<file path="src/rtl/uart_rx_frame.sv">
// Configurable UART receiver: 5..9 data bits, optional parity, 1/2 stop bits,
// 3-sample majority voting, break detection and a valid/ready holding register.
module uart_rx_frame #(
  parameter int DBIT_WIDTH = 8,
  parameter int OVERSAMPLE = 16,
  parameter int STOP_BITS  = 1,
  parameter int PARITY_EN  = 0,
  parameter int PARITY_ODD = 0
) (
  input  logic                  clk,
  input  logic                  rst,
  input  logic                  rx,
  input  logic                  s_tick,
  input  logic                  rx_ready,
  output logic [DBIT_WIDTH-1:0] data_out,
  output logic                  rx_valid,
  output logic                  parity_err,
  output logic                  frame_err,
  output logic                  overrun_err,
  output logic                  break_det
);

  localparam int SW = $clog2(OVERSAMPLE);
  localparam int NW = $clog2(DBIT_WIDTH);
  localparam logic [SW-1:0] S_MID  = SW'(OVERSAMPLE/2 - 1);
  localparam logic [SW-1:0] S_V0   = SW'(OVERSAMPLE - 3);
  localparam logic [SW-1:0] S_V1   = SW'(OVERSAMPLE - 2);
  localparam logic [SW-1:0] S_END  = SW'(OVERSAMPLE - 1);
  localparam logic [NW-1:0] N_LAST = NW'(DBIT_WIDTH - 1);
  localparam logic [NW-1:0] N_STOP = NW'(STOP_BITS - 1);
  localparam logic          P_ODD  = 1'(PARITY_ODD);
  localparam logic          P_EN   = (PARITY_EN != 0);

  typedef enum logic [2:0] {IDLE, START, DATA, PARITY, STOP, BRK} state_t;

  state_t                  state_q, state_d;
  logic [1:0]              sync_q;
  logic [SW-1:0]           s_q, s_d;
  logic [NW-1:0]           n_q, n_d;
  logic [DBIT_WIDTH-1:0]   sh_q, sh_d;
  logic [1:0]              smp_q, smp_d;
  logic                    par_q, par_d;
  logic                    pfail_q, pfail_d;
  logic                    ffail_q, ffail_d;
  logic [DBIT_WIDTH-1:0]   dout_q, dout_d;
  logic                    vld_q, vld_d;
  logic                    perr_q, perr_d;
  logic                    ferr_q, ferr_d;
  logic                    ovr_q, ovr_d;
  logic                    brk_q, brk_d;

  logic rx_s, vote, fail_now, bit_end, in_bit, brk_hit;

  assign rx_s     = sync_q[1];
  assign vote     = (smp_q[0] & smp_q[1]) | (smp_q[0] & rx_s) | (smp_q[1] & rx_s);
  assign fail_now = ffail_q | ~vote;
  assign in_bit   = (state_q == DATA) || (state_q == PARITY) || (state_q == STOP);
  assign bit_end  = s_tick && (s_q == S_END);
  // A break is an all-zero frame including parity and a failed stop bit.
  assign brk_hit  = (sh_q == '0) && (!P_EN || !par_q) && fail_now;

  always_comb begin
    state_d = state_q;
    s_d     = s_q;
    n_d     = n_q;
    sh_d    = sh_q;
    smp_d   = smp_q;
    par_d   = par_q;
    pfail_d = pfail_q;
    ffail_d = ffail_q;
    dout_d  = dout_q;
    vld_d   = vld_q;
    perr_d  = perr_q;
    ferr_d  = ferr_q;
    ovr_d   = 1'b0;
    brk_d   = 1'b0;

    if (vld_q && rx_ready) vld_d = 1'b0;

    if (in_bit && s_tick) begin
      s_d = (s_q == S_END) ? '0 : s_q + 1'b1;
      if (s_q == S_V0) smp_d[0] = rx_s;
      if (s_q == S_V1) smp_d[1] = rx_s;
    end

    unique case (state_q)
      IDLE: begin
        if (!rx_s) begin
          state_d = START;
          s_d     = '0;
        end
      end
      START: begin
        if (s_tick) begin
          if (s_q == S_MID) begin
            if (rx_s) state_d = IDLE;
            else begin
              state_d = DATA;
              s_d     = '0;
              n_d     = '0;
              ffail_d = 1'b0;
              pfail_d = 1'b0;
              par_d   = 1'b0;
            end
          end else begin
            s_d = s_q + 1'b1;
          end
        end
      end
      DATA: begin
        if (bit_end) begin
          sh_d = {vote, sh_q[DBIT_WIDTH-1:1]};
          if (n_q == N_LAST) begin
            n_d     = '0;
            state_d = P_EN ? PARITY : STOP;
          end else begin
            n_d = n_q + 1'b1;
          end
        end
      end
      PARITY: begin
        if (bit_end) begin
          par_d   = vote;
          pfail_d = (^sh_q) ^ vote ^ P_ODD;
          state_d = STOP;
        end
      end
      STOP: begin
        if (bit_end) begin
          if (n_q != N_STOP) begin
            ffail_d = fail_now;
            n_d     = n_q + 1'b1;
          end else begin
            n_d = '0;
            if (brk_hit) begin
              state_d = BRK;
              brk_d   = 1'b1;
            end else begin
              state_d = IDLE;
              // A word taken by the host this same clk frees the register.
              if (!vld_q || rx_ready) begin
                dout_d = sh_q;
                perr_d = P_EN & pfail_q;
                ferr_d = fail_now;
                vld_d  = 1'b1;
              end else begin
                ovr_d = 1'b1;
              end
            end
          end
        end
      end
      BRK: begin
        if (s_tick && rx_s) state_d = IDLE;
      end
      default: state_d = IDLE;
    endcase
  end

  always_ff @(posedge clk or posedge rst) begin
    if (rst) begin
      sync_q  <= 2'b11;
      state_q <= IDLE;
      s_q     <= '0;
      n_q     <= '0;
      sh_q    <= '0;
      smp_q   <= '0;
      par_q   <= 1'b0;
      pfail_q <= 1'b0;
      ffail_q <= 1'b0;
      dout_q  <= '0;
      vld_q   <= 1'b0;
      perr_q  <= 1'b0;
      ferr_q  <= 1'b0;
      ovr_q   <= 1'b0;
      brk_q   <= 1'b0;
    end else begin
      sync_q  <= {sync_q[0], rx};
      state_q <= state_d;
      s_q     <= s_d;
      n_q     <= n_d;
      sh_q    <= sh_d;
      smp_q   <= smp_d;
      par_q   <= par_d;
      pfail_q <= pfail_d;
      ffail_q <= ffail_d;
      dout_q  <= dout_d;
      vld_q   <= vld_d;
      perr_q  <= perr_d;
      ferr_q  <= ferr_d;
      ovr_q   <= ovr_d;
      brk_q   <= brk_d;
    end
  end

  assign data_out    = dout_q;
  assign rx_valid    = vld_q;
  assign parity_err  = perr_q;
  assign frame_err   = ferr_q;
  assign overrun_err = ovr_q;
  assign break_det   = brk_q;

endmodule
</file>
<file path="config.mk">
export PLATFORM = ihp-sg13g2
export DESIGN_NAME = uart_rx_frame
export DESIGN_NICKNAME = d
export VERILOG_FILES = /design/src/rtl/uart_rx_frame.sv
export SDC_FILE = /design/constraint.sdc
export NUM_CORES = 1
export LEC_CHECK = 0
export ABC_AREA = 1
export ABC_CLOCK_PERIOD_IN_PS = 3400
export BUFFER_PORTS_ARGS = -buffer_cell sg13g2_buf_1
export CAP_MARGIN = 10
export CORE_MARGIN = 24
export CORE_UTILIZATION = 44
export DETAILED_ROUTE_END_ITERATION = 8
export HOLD_SLACK_MARGIN = 0.06
export PLACE_DENSITY_LB_ADDON = 0.1
export SETUP_SLACK_MARGIN = 0.15
export SLEW_MARGIN = 25
export SYNTH_ARGS = -nofsm -noshare
export SYNTH_HDL_FRONTEND = slang
export SYNTH_SLANG_ARGS = --single-unit
</file>
<file path="constraint.sdc">
create_clock -name clk -period 3.4 [get_ports clk]
set_input_delay 0.85 -clock clk [delete_from_list [all_inputs] [get_ports clk]]
set_output_delay 0.85 -clock clk [all_outputs]
set_load 0.01 [all_outputs]
</file>
==> metrics.cfg, run 1 <==
[routing]
wl_final_mm=5.39
drcViolationCount=0
detail-route-antenna-nets=0
metal2Wirelength_mm=2.67
routed-via-count=1544
post_drt_via_cell_ratio=5.68
dr_wl_metal4_um=27
detail_route.iter0.violations=82
wl_metal3_mm=2.69
route.detailed.wl_per_inst_um=19.8
detail_route.first_pass.iterations=4

[synth]
synth_top_flop_cell=sg13g2_dfrbpq_1
syn_inst=239
syn_nets=244
synthDominantCellAreaShare=0.508
ys_seq_area_frac=0.508
synth_most_common_cell=sg13g2_nand2_1
ys_top_cells_by_count=81 x sg13g2_nand2_1, 35 x sg13g2_dfrbpq_1, 25 x sg13g2_nor2_1, 23 x sg13g2_nand3_1, 19 x sg13g2_inv_1
main_area_contributors_after_synthesis=sg13g2_dfrbpq_1 51%, sg13g2_nand2_1 17%, sg13g2_nand3_1 6.2%
synth.yosys.warnings=1
yosys.area.top_type=sg13g2_dfrbpq_1
mappedNetlistArea_um2=3380
synth_area_per_cell_um2=14.1
yosys_register_bits=35
post_synth_cell_types=25

[sta]
fin_hold_ws_ns=0.192
final.period_utilization=0.506
tightest_slew_ns=0.229
slew_headroom=0.909
drv_fanout=0
setup_slack_ns=1.68
min_period_ns=1.72
timing.final.setup_violations=0
maxClockFrequency_mhz=581
skew_ns=0.00716
timing.setup.tns_ns=0
final-max-slew-violation-count=0
hold_viol_final=0
rsz0062_at_grt=no

[critical_path]
r2r_slack_ns=2.18
r2r_end=sh_q[1]
cp-end-kind=flip-flop
critPathMaxFanout=8
required_ns=3.50
worstSetupStartpoint=s_tick
critPathCapture=data_out[1]
r2r_cells=7
critical_path.startpoint_type=input pin
worst_r2r_startpoint=state_q[1]
worst_ep_arrival_time_ns=1.82
criticalPathCategory=in -> reg

[floorplan]
rows=22
core-area_um2=7260
taps=0
die_height_um=136
floorplan.initialDensity=0.465
fp.dieArea_um2=18400
pin_count=18
floorplan.die.width_um=136

[grt]
grt_remaining_overflow=0
grt_antenna_before_repair=0
vias_in_the_first_global_route=1610
grt_start_max_net_pins=9
wire_length_of_the_first_global_routing_pass_mm=9.17
groute.usage.overall=0.0450

[power_and_ir_drop]
power_leakage_uw=0.236
vdd.ir_drop.worst_uv=2270
powerDensity_nw_per_um2=301
p_total_uw=1100

[finish]
num-nets-final=274
final_layout_size_suffix_gt1_frac=0.0662
flow.area_growth_from_synthesis_pct=8.16
antenna_diode_count=0

[min_path]
depth_of_the_worst_hold_timing_path=0
hold_path_class=reg -> reg

[cts]
clock_sink_count=35
cts.repair_timing.setup_buffer_count=0
tritoncts_clock_tree=done
cts.reportedPaths.clkPinSlew_ns=0.04
cts-buffers-inserted=9
cts-htree-levels=3
post_cts_hold_buffer_count=0
insertion_delay_ns=0.22
clk_path_buf_depth=2
cts_root_buf=sg13g2_buf_4
cts-resized-gates=0

[placement]
place_hpwl_mm=4.15
place_congestion=0.454
numPortBuffers=16
detailedPlace.worstSlack_ns=1.44

[run_status]
outcome=complete, no violations

[run]
timing.max_cap.violations=0

-- critical path, cell delays in order --
cell            delay (ns)
sg13g2_buf_1          0.11
sg13g2_inv_1          0.08
sg13g2_nor2_2         0.11
sg13g2_nand2_2        0.10
sg13g2_nor3_2         0.16
sg13g2_nand3_1        0.13
sg13g2_buf_1          0.17
sg13g2_nand2_1        0.06
sg13g2_nand2_1        0.05
-- registers in the layout, summed over array words and instances (netlist names) --
register and cells:
data_out 8, sh_q 8, s_q 4, n_q 3, state_q 3, smp_q 2
sync_q 2, break_det 1, ffail_q 1, frame_err 1, overrun_err 1, rx_valid 1
-- logic make-up (layout without fill, tap and decap cells) --
kind of cell,Yosys count,after routing,synth area share
AO/OA/AOI/OAI,16,16,0.0446
XOR/XNOR,2,2,0.00859
buffers and inverters,27,60,0.0537
AND/OR/NAND/NOR,158,158,0.383
flip-flops,35,35,0.508
other,1,1,0.00215
-- cell usage in the layout (no fill, tap or decap), drive strengths merged --
cell type | synthesis | final
nand2b | 1 | 1
nand3b | 1 | 1
inv | 20 | 25
buf | 7 | 35
nand4 | 10 | 10
a21oi | 7 | 7
dfrbpq | 35 | 35
nor3 | 7 | 7
and2 | 2 | 2
or2 | 1 | 1
nor2 | 26 | 26
tielo | 1 | 1
nand3 | 23 | 23
nand2 | 84 | 84
or3 | 1 | 1
o21ai | 9 | 9
xnor2 | 2 | 2
nor2b | 2 | 2
-- area by class of cell --
type                       instances  area, um2
tie                                1       7.26
inverter                          20        111
clock inverter                     5       27.2
timing repair buffer              26        189
multi-input combinational        176       1480
clock buffer                       9        131
sequential                        35       1710
fill                             446       3610
-- worst min path at each step --
stage | startpoint | slack (ns) | endpoint
2_1_floorplan | sync_q[0] | 0.18 | sync_q[1]
3_3_place_gp | sync_q[0] | 0.19 | sync_q[1]
3_5_place_dp | sync_q[0] | 0.19 | sync_q[1]
4_1_cts | sync_q[0] | 0.20 | sync_q[1]
5_1_grt | sync_q[0] | 0.20 | sync_q[1]
6_report | sync_q[0] | 0.19 | sync_q[1]
-- per-layer routing --
layer	global-route usage	share of wire	up-vias
Metal1	-	-	859
Metal2	0.0997	0.50	679
Metal3	0.0819	0.50	6
Metal4	0	0.0050	0
Metal5	0	0	-
-- through the flow --
| step | util | cell area (um2) | std cells |
|---|---|---|---|
| floorplan | - | 3380 | 239 |
| global placement | 0.481 | 3500 | 258 |
| detailed placement | 0.481 | 3500 | 258 |
| CTS | 0.503 | 3650 | 272 |
| global route | 0.503 | 3650 | 272 |
| finish | 0.503 | 3650 | 272 |
-- report_power, final --
group | total (uW) | internal, uW | switching [uW]
clock | 199 | 101 | 97.3
sequential | 649 | 617 | 31.7
combinational | 252 | 82.7 | 169
total | 1100 | 801 | 298
Note: power is estimated with default switching activity, not from simulation.
==> run 2: changes to the inputs <==
- ABC_CLOCK_PERIOD_IN_PS: 3400 -> 1790
- clock period: 3.4 -> 1.79 ns (I/O delays scaled with it)
==> run 2 against run 1 <==
Clock-buffer cell count is the same. Largest cell class unchanged. Non-clock buffer count up 6. Final cell count is 2.2% higher. Setup slack lost 1.2 ns. First-iteration DRC count down 11%. Sequential power rose by 90%. Register-to-register slack lost 1.6 ns. Via count rose by 1.4%. Wire length shrank 0.45%. Critical endpoint is now data_out[6]. Flip-flop and latch count unchanged.
==> metrics.cfg, run 2 (synthesized netlist as in run 1, its figures left out) <==
[routing]
detail-route-antenna-nets=0  ; unchanged
post_drt_via_cell_ratio=5.63  ; was 5.68
detail_route.iter0.violations=73  ; was 82
drcViolationCount=0  ; unchanged
detail_route.first_pass.iterations=3  ; was 4
wl_final_mm=5.36  ; was 5.39 mm
routed-via-count=1566  ; was 1544
route.detailed.wl_per_inst_um=19.3  ; was 19.8 um

[floorplan]
die_height_um=136  ; unchanged
fp.dieArea_um2=18400  ; unchanged
floorplan.die.width_um=136  ; unchanged
taps=0  ; unchanged
pin_count=18  ; unchanged
floorplan.initialDensity=0.465  ; unchanged
core-area_um2=7260  ; unchanged
rows=22  ; unchanged

[placement]
placed_cells=264  ; was 258
numPortBuffers=16  ; unchanged
place_hpwl_mm=4.11  ; was 4.15 mm
detailedPlace.worstSlack_ns=0.249  ; was 1.44 ns
place_congestion=0.455  ; was 0.454

[power_and_ir_drop]
power.share.clock=0.180  ; was 0.181
power_leakage_uw=0.231  ; was 0.236 uW
power.share.switching=0.271  ; about the same
vdd.ir_drop.worst_uv=10500  ; was 2270 uV
comb_power_share=0.229  ; about the same
switchingPower_uw=566  ; was 298 uW
powerDensity_nw_per_um2=565  ; was 301 nW/um2
power_report.internal_total_uw=1520  ; was 801 uW
pwr-share-seq=0.591  ; was 0.590

[finish]
final_layout_size_suffix_gt1_frac=0.0647  ; was 0.0662
num-nets-final=280  ; was 274
filler_cell_count=452  ; was 446
final_core_utilization=0.509  ; was 0.503
layout.area.seq_um2=1710  ; unchanged
flow.area_growth_from_synthesis_pct=9.45  ; was 8.16%
layout_common_cells=81 x sg13g2_nand2_1, 35 x sg13g2_dfrbpq_1, 32 x sg13g2_buf_1, 25 x sg13g2_nor2_1, 24 x sg13g2_inv_1  ; was 81 x sg13g2_nand2_1, 35 x sg13g2_dfrbpq_1, 26 x sg13g2_buf_1, 25 x sg13g2_nor2_1, 24 x sg13g2_inv_1
layout.cells.most_common=sg13g2_nand2_1  ; unchanged
instances_no_fill=278  ; was 272
area_of_the_multi_input_gates_um2=1480  ; unchanged
antenna_diode_count=0  ; unchanged

[sta]
hold_viol_final=0  ; unchanged
min_period_ns=1.31
rsz0062_at_grt=no  ; unchanged
timing.setup.tns_ns=0  ; unchanged
timing.final.setup_violations=0  ; unchanged
final-max-slew-violation-count=0  ; unchanged
slew_headroom=0.913  ; was 0.909
drv_fanout=0  ; unchanged
setup_slack_ns=0.478  ; was 1.68 ns
final.period_utilization=0.733
skew_ns=0.00547  ; was 0.00716 ns
tightest_slew_ns=0.218  ; was 0.229 ns
maxClockFrequency_mhz=762

[run]
timing.max_cap.violations=0  ; unchanged

[grt]
grt_antenna_before_repair=0  ; unchanged
grt_start_max_net_pins=9  ; unchanged
groute.usage.overall=0.0444  ; was 0.0450
grt_remaining_overflow=0  ; unchanged
wire_length_of_the_first_global_routing_pass_mm=9.12  ; was 9.17 mm
vias_in_the_first_global_route=1656  ; was 1610

[critical_path]
worst_ep_arrival_time_ns=1.42  ; was 1.82 ns
r2r_cells=7  ; unchanged
critical_path.startpoint_type=input pin  ; unchanged
critPathMaxFanout=8  ; unchanged
cp-end-kind=flip-flop  ; unchanged
required_ns=1.89  ; was 3.50 ns
worst_r2r_startpoint=s_q[0]  ; was state_q[1]
criticalPathCategory=in -> reg  ; unchanged
worstSetupStartpoint=s_tick  ; unchanged

[cts]
cts-buffers-inserted=9  ; unchanged
tritoncts_clock_tree=done  ; unchanged
cts-htree-levels=3  ; unchanged
cts.reportedPaths.clkPinSlew_ns=0.04  ; about the same
clk_path_buf_depth=2  ; unchanged
cts_root_buf=sg13g2_buf_4  ; unchanged
cts-resized-gates=0  ; unchanged
insertion_delay_ns=0.22  ; about the same
cts.repair_timing.setup_buffer_count=0  ; unchanged
clock_sink_count=35  ; unchanged
post_cts_hold_buffer_count=0  ; unchanged

[min_path]
min_from=sync_q[0]  ; unchanged
depth_of_the_worst_hold_timing_path=0  ; unchanged
hold_path_class=reg -> reg  ; unchanged

[run_status]
outcome=complete, no violations  ; unchanged

-- run 2: metrics by stage --
stage	hold slack, ns	area (um2)	power (uW)
final	0.188	3700	2090
after global placement	0.185	3540	1730
after floorplan	0.184	3380	1610
after CTS	0.192	3700	2100
after global routing	0.197	3700	2220
after detailed placement	0.184	3540	1720
-- run 2: area by class of cell --
cell class              count  share of cell area
flip-flops and latches     35               0.464
multi-input cells         176               0.399
repair buffers             32              0.0628
clock buffers               9              0.0353
inverters                  20              0.0299
clock inverters             5             0.00736
tie cells                   1             0.00196
-- run 2: path summary, 6_finish.rpt --
path | end | slack, ns
max in group asynchronous | s_q[2] | 0.83
min reg2reg | sync_q[1] | 0.19
min | sync_q[1] | 0.19
max | data_out[6] | 0.48
min in group asynchronous | sh_q[0] | 0.47
max reg2reg | data_out[6] | 0.59
-- run 2: worst max-delay path, stage by stage --
cell	delay, ns
sg13g2_buf_1	0.12
sg13g2_inv_1	0.08
sg13g2_nor2_2	0.11
sg13g2_nand2_2	0.10
sg13g2_nor3_2	0.16
sg13g2_buf_1	0.20
sg13g2_nand4_1	0.15
sg13g2_nand2_1	0.05
-- run 2: layer usage --
layer / part of all wire / routed length (um) / vias up / track usage
Metal1: - / - / 871 / -
Metal2: 0.51 / 2710 / 689 / 0.102
Metal3: 0.49 / 2640 / 6 / 0.0783
Metal4: 0.0030 / 16 / 0 / 0
Metal5: 0 / 0 / - / 0
-- run 2: power groups by stage --
stage / Sequential [uW] / Clock, uW / Combinational, uW
6_report: 1230 / 376 / 479
5_1_grt: 1240 / 422 / 557
4_1_cts: 1230 / 386 / 478
3_5_place_dp: 1250 / 0 / 474
3_3_place_gp: 1250 / 0 / 482
2_1_floorplan: 1230 / 0 / 383
==> run 3: changes to the inputs <==
- ABC_CLOCK_PERIOD_IN_PS: 1790 -> 1100
- clock period: 1.79 -> 1.1 ns (I/O delays scaled with it)
==> run 3 against run 2 <==
Final cell count is 15% higher. Critical path depth is 1 higher. Sequential power is 63% higher. Flip-flop and latch count stayed put. Combinational power is 140% higher. Sequential share of layout area is 6.3 points lower. Power is 79% higher. Clock power is 63% higher. Utilization is 8.5 points higher. Via count is 11% higher. Die area stayed put. Non-clock buffer count is 43 higher. Largest power group unchanged.
==> metrics.cfg, run 3 (synthesized netlist as in run 1, its figures left out) <==
[floorplan]
floorplan.die.width_um=136  ; unchanged
rows=22  ; unchanged
taps=0  ; unchanged
pin_count=18  ; unchanged
floorplan.initialDensity=0.465  ; unchanged
fp.dieArea_um2=18400  ; unchanged
die_height_um=136  ; unchanged
core-area_um2=7260  ; unchanged

[grt]
grt_remaining_overflow=0  ; unchanged
grt_antenna_before_repair=0  ; unchanged
grt_start_max_net_pins=9  ; unchanged
vias_in_the_first_global_route=1742  ; was 1656
wire_length_of_the_first_global_routing_pass_mm=9.96  ; was 9.12 mm
groute.usage.overall=0.0482  ; was 0.0444

[finish]
final_layout_size_suffix_gt1_frac=0.290  ; was 0.0647
antenna_diode_count=0  ; unchanged
layout_common_cells=55 x sg13g2_buf_1, 51 x sg13g2_nand2_1, 33 x sg13g2_nand2_2, 26 x sg13g2_dfrbpq_1, 23 x sg13g2_nand3_1  ; was 81 x sg13g2_nand2_1, 35 x sg13g2_dfrbpq_1, 32 x sg13g2_buf_1, 25 x sg13g2_nor2_1, 24 x sg13g2_inv_1
final_core_utilization=0.594  ; was 0.509
layout.area.seq_um2=1730  ; was 1710 um2
area_of_the_multi_input_gates_um2=1620  ; was 1480 um2
filler_cell_count=428  ; was 452
instances_no_fill=321  ; was 278
num-nets-final=323  ; was 280
flow.area_growth_from_synthesis_pct=27.7  ; was 9.45%
layout.cells.most_common=sg13g2_buf_1  ; was sg13g2_nand2_1

[cts]
post_cts_hold_buffer_count=0  ; unchanged
cts.reportedPaths.clkPinSlew_ns=0.04  ; about the same
tritoncts_clock_tree=done  ; unchanged
insertion_delay_ns=0.23  ; was 0.22 ns
cts-htree-levels=3  ; unchanged
cts_root_buf=sg13g2_buf_4  ; unchanged
clk_path_buf_depth=2  ; unchanged
cts-buffers-inserted=9  ; unchanged
clock_sink_count=35  ; unchanged

[run_status]
outcome=complete, no violations  ; unchanged

[critical_path]
cp_cell_sequence=nand2_2, nor2_2, nand2_2, buf_1, buf_2, a21oi_2, nand2_2, nand2_2, nand2_2  ; was buf_1, inv_1, nor2_2, nand2_2, nor3_2, buf_1, nand4_1, nand2_1
r2r_slack_ns=0.08  ; was 0.59 ns
worstSetupStartpoint=s_q[2]  ; was s_tick
criticalPathCategory=reg -> reg  ; was in -> reg
critical_path.startpoint_type=flip-flop  ; was input pin
critical_path_buf_inv_count=2  ; was 3
required_ns=1.21  ; was 1.89 ns
r2r_cells=9  ; was 7
critical_path_depth=9  ; was 8
critPathMaxFanout=6  ; was 8
critPathCapture=n_q[2]  ; was data_out[6]
cp-end-kind=flip-flop  ; unchanged
r2r_end=n_q[2]  ; was data_out[6]
worst_path_max_delay_cell=sg13g2_dfrbpq_2  ; was sg13g2_buf_1
crit_path_frequent_cell=sg13g2_nand2_2  ; was sg13g2_buf_1
worst_r2r_startpoint=s_q[2]  ; was s_q[0]
worst_ep_arrival_time_ns=1.13  ; was 1.42 ns
timing.critical_path.max_delay_family=simple AND/OR/NAND/NOR gates  ; unchanged
slowest_delay_ns=0.21  ; was 0.20 ns

[routing]
wl_final_mm=6.05  ; was 5.36 mm
route.detailed.wl_per_inst_um=18.8  ; was 19.3 um
detail_route.iter0.violations=108  ; was 73
detail-route-antenna-nets=0  ; unchanged
post_drt_via_cell_ratio=5.39  ; was 5.63
drcViolationCount=0  ; unchanged
routed-via-count=1731  ; was 1566
detail_route.first_pass.iterations=4  ; was 3

[sta]
hold_viol_final=0  ; unchanged
final-max-slew-violation-count=0  ; unchanged
slew_headroom=0.923  ; was 0.913
tightest_slew_ns=0.193  ; was 0.218 ns
drv_fanout=0  ; unchanged
final.period_utilization=0.929
setup_slack_ns=0.0785  ; was 0.478 ns
min_period_ns=1.02
maxClockFrequency_mhz=979
rsz0062_at_grt=yes  ; was no
timing.final.setup_violations=0  ; unchanged
fin_hold_ws_ns=0.151  ; was 0.188 ns
skew_ns=0.00583  ; was 0.00547 ns

[power_and_ir_drop]
p_total_uw=3750  ; was 2090 uW
powerDensity_nw_per_um2=868  ; was 565 nW/um2
power_leakage_uw=0.200  ; was 0.231 uW
vdd.ir_drop.worst_uv=14100  ; was 10500 uV

[placement]
place_congestion=0.460  ; was 0.455
detailedPlace.worstSlack_ns=-0.0461  ; was 0.249 ns
numPortBuffers=16  ; unchanged
place_hpwl_mm=4.46  ; was 4.11 mm
placed_cells=282  ; was 264

[min_path]
hold_path_class=in -> reg  ; was reg -> reg

[run]
timing.max_cap.violations=0  ; unchanged

==> run 3: changes by cell type in the layout (fill, tap and decap cells not counted), sizes merged <==
cell | before | now
buf | 41 | 84
==> run 3: what timing repair did <==
action                     CTS  global route
cloned                       0             0
gates resized for setup     25            44
pin swaps                    8            18
setup buffers               15            10
setup endpoints to repair   33            33
==> run 3: power by group <==
group / internal [uW] / switching [uW] / total (uW)
sequential: 1930 / 76.2 / 2000
clock: 313 / 299 / 611
combinational: 453 / 678 / 1130
==> run 3: worst min-delay path by stage <==
stage                end  depth (start not counted)      start  slack [ns]
2_1_floorplan  sync_q[1]                          0  sync_q[0]        0.18
3_3_place_gp   sync_q[1]                          0  sync_q[0]        0.19
3_5_place_dp   sync_q[1]                          0  sync_q[0]        0.19
4_1_cts        sync_q[0]                          2         rx        0.14
5_1_grt        sync_q[0]                          2         rx        0.13
6_report       sync_q[0]                          2         rx        0.15
==> run 3: per-layer routing <==
metal | GRT usage | vias to the layer above | wire length [um]
Metal5 | 0 | - | 0
Metal4 | 0 | 0 | 90
Metal3 | 0.0795 | 20 | 2730
Metal2 | 0.117 | 750 | 3230
Metal1 | - | 961 | -
==> run 3: through the flow <==
stage | cell area (um2) | setup TNS (ns)
4_1_cts | 4070 | 0
3_5_place_dp | 3740 | -0.451
6_report | 4310 | 0
5_1_grt | 4310 | -0.0114
3_3_place_gp | 3740 | -0.0598
2_1_floorplan | 3390 | 0
==> run 3: final cells by class <==
type	instances	area share
flip-flops and latches	35	0.401
multi-input cells	176	0.375
clock inverters	5	0.00631
clock buffers	9	0.0303
tie cells	1	0.00168
repair buffers	75	0.156
inverters	20	0.0294
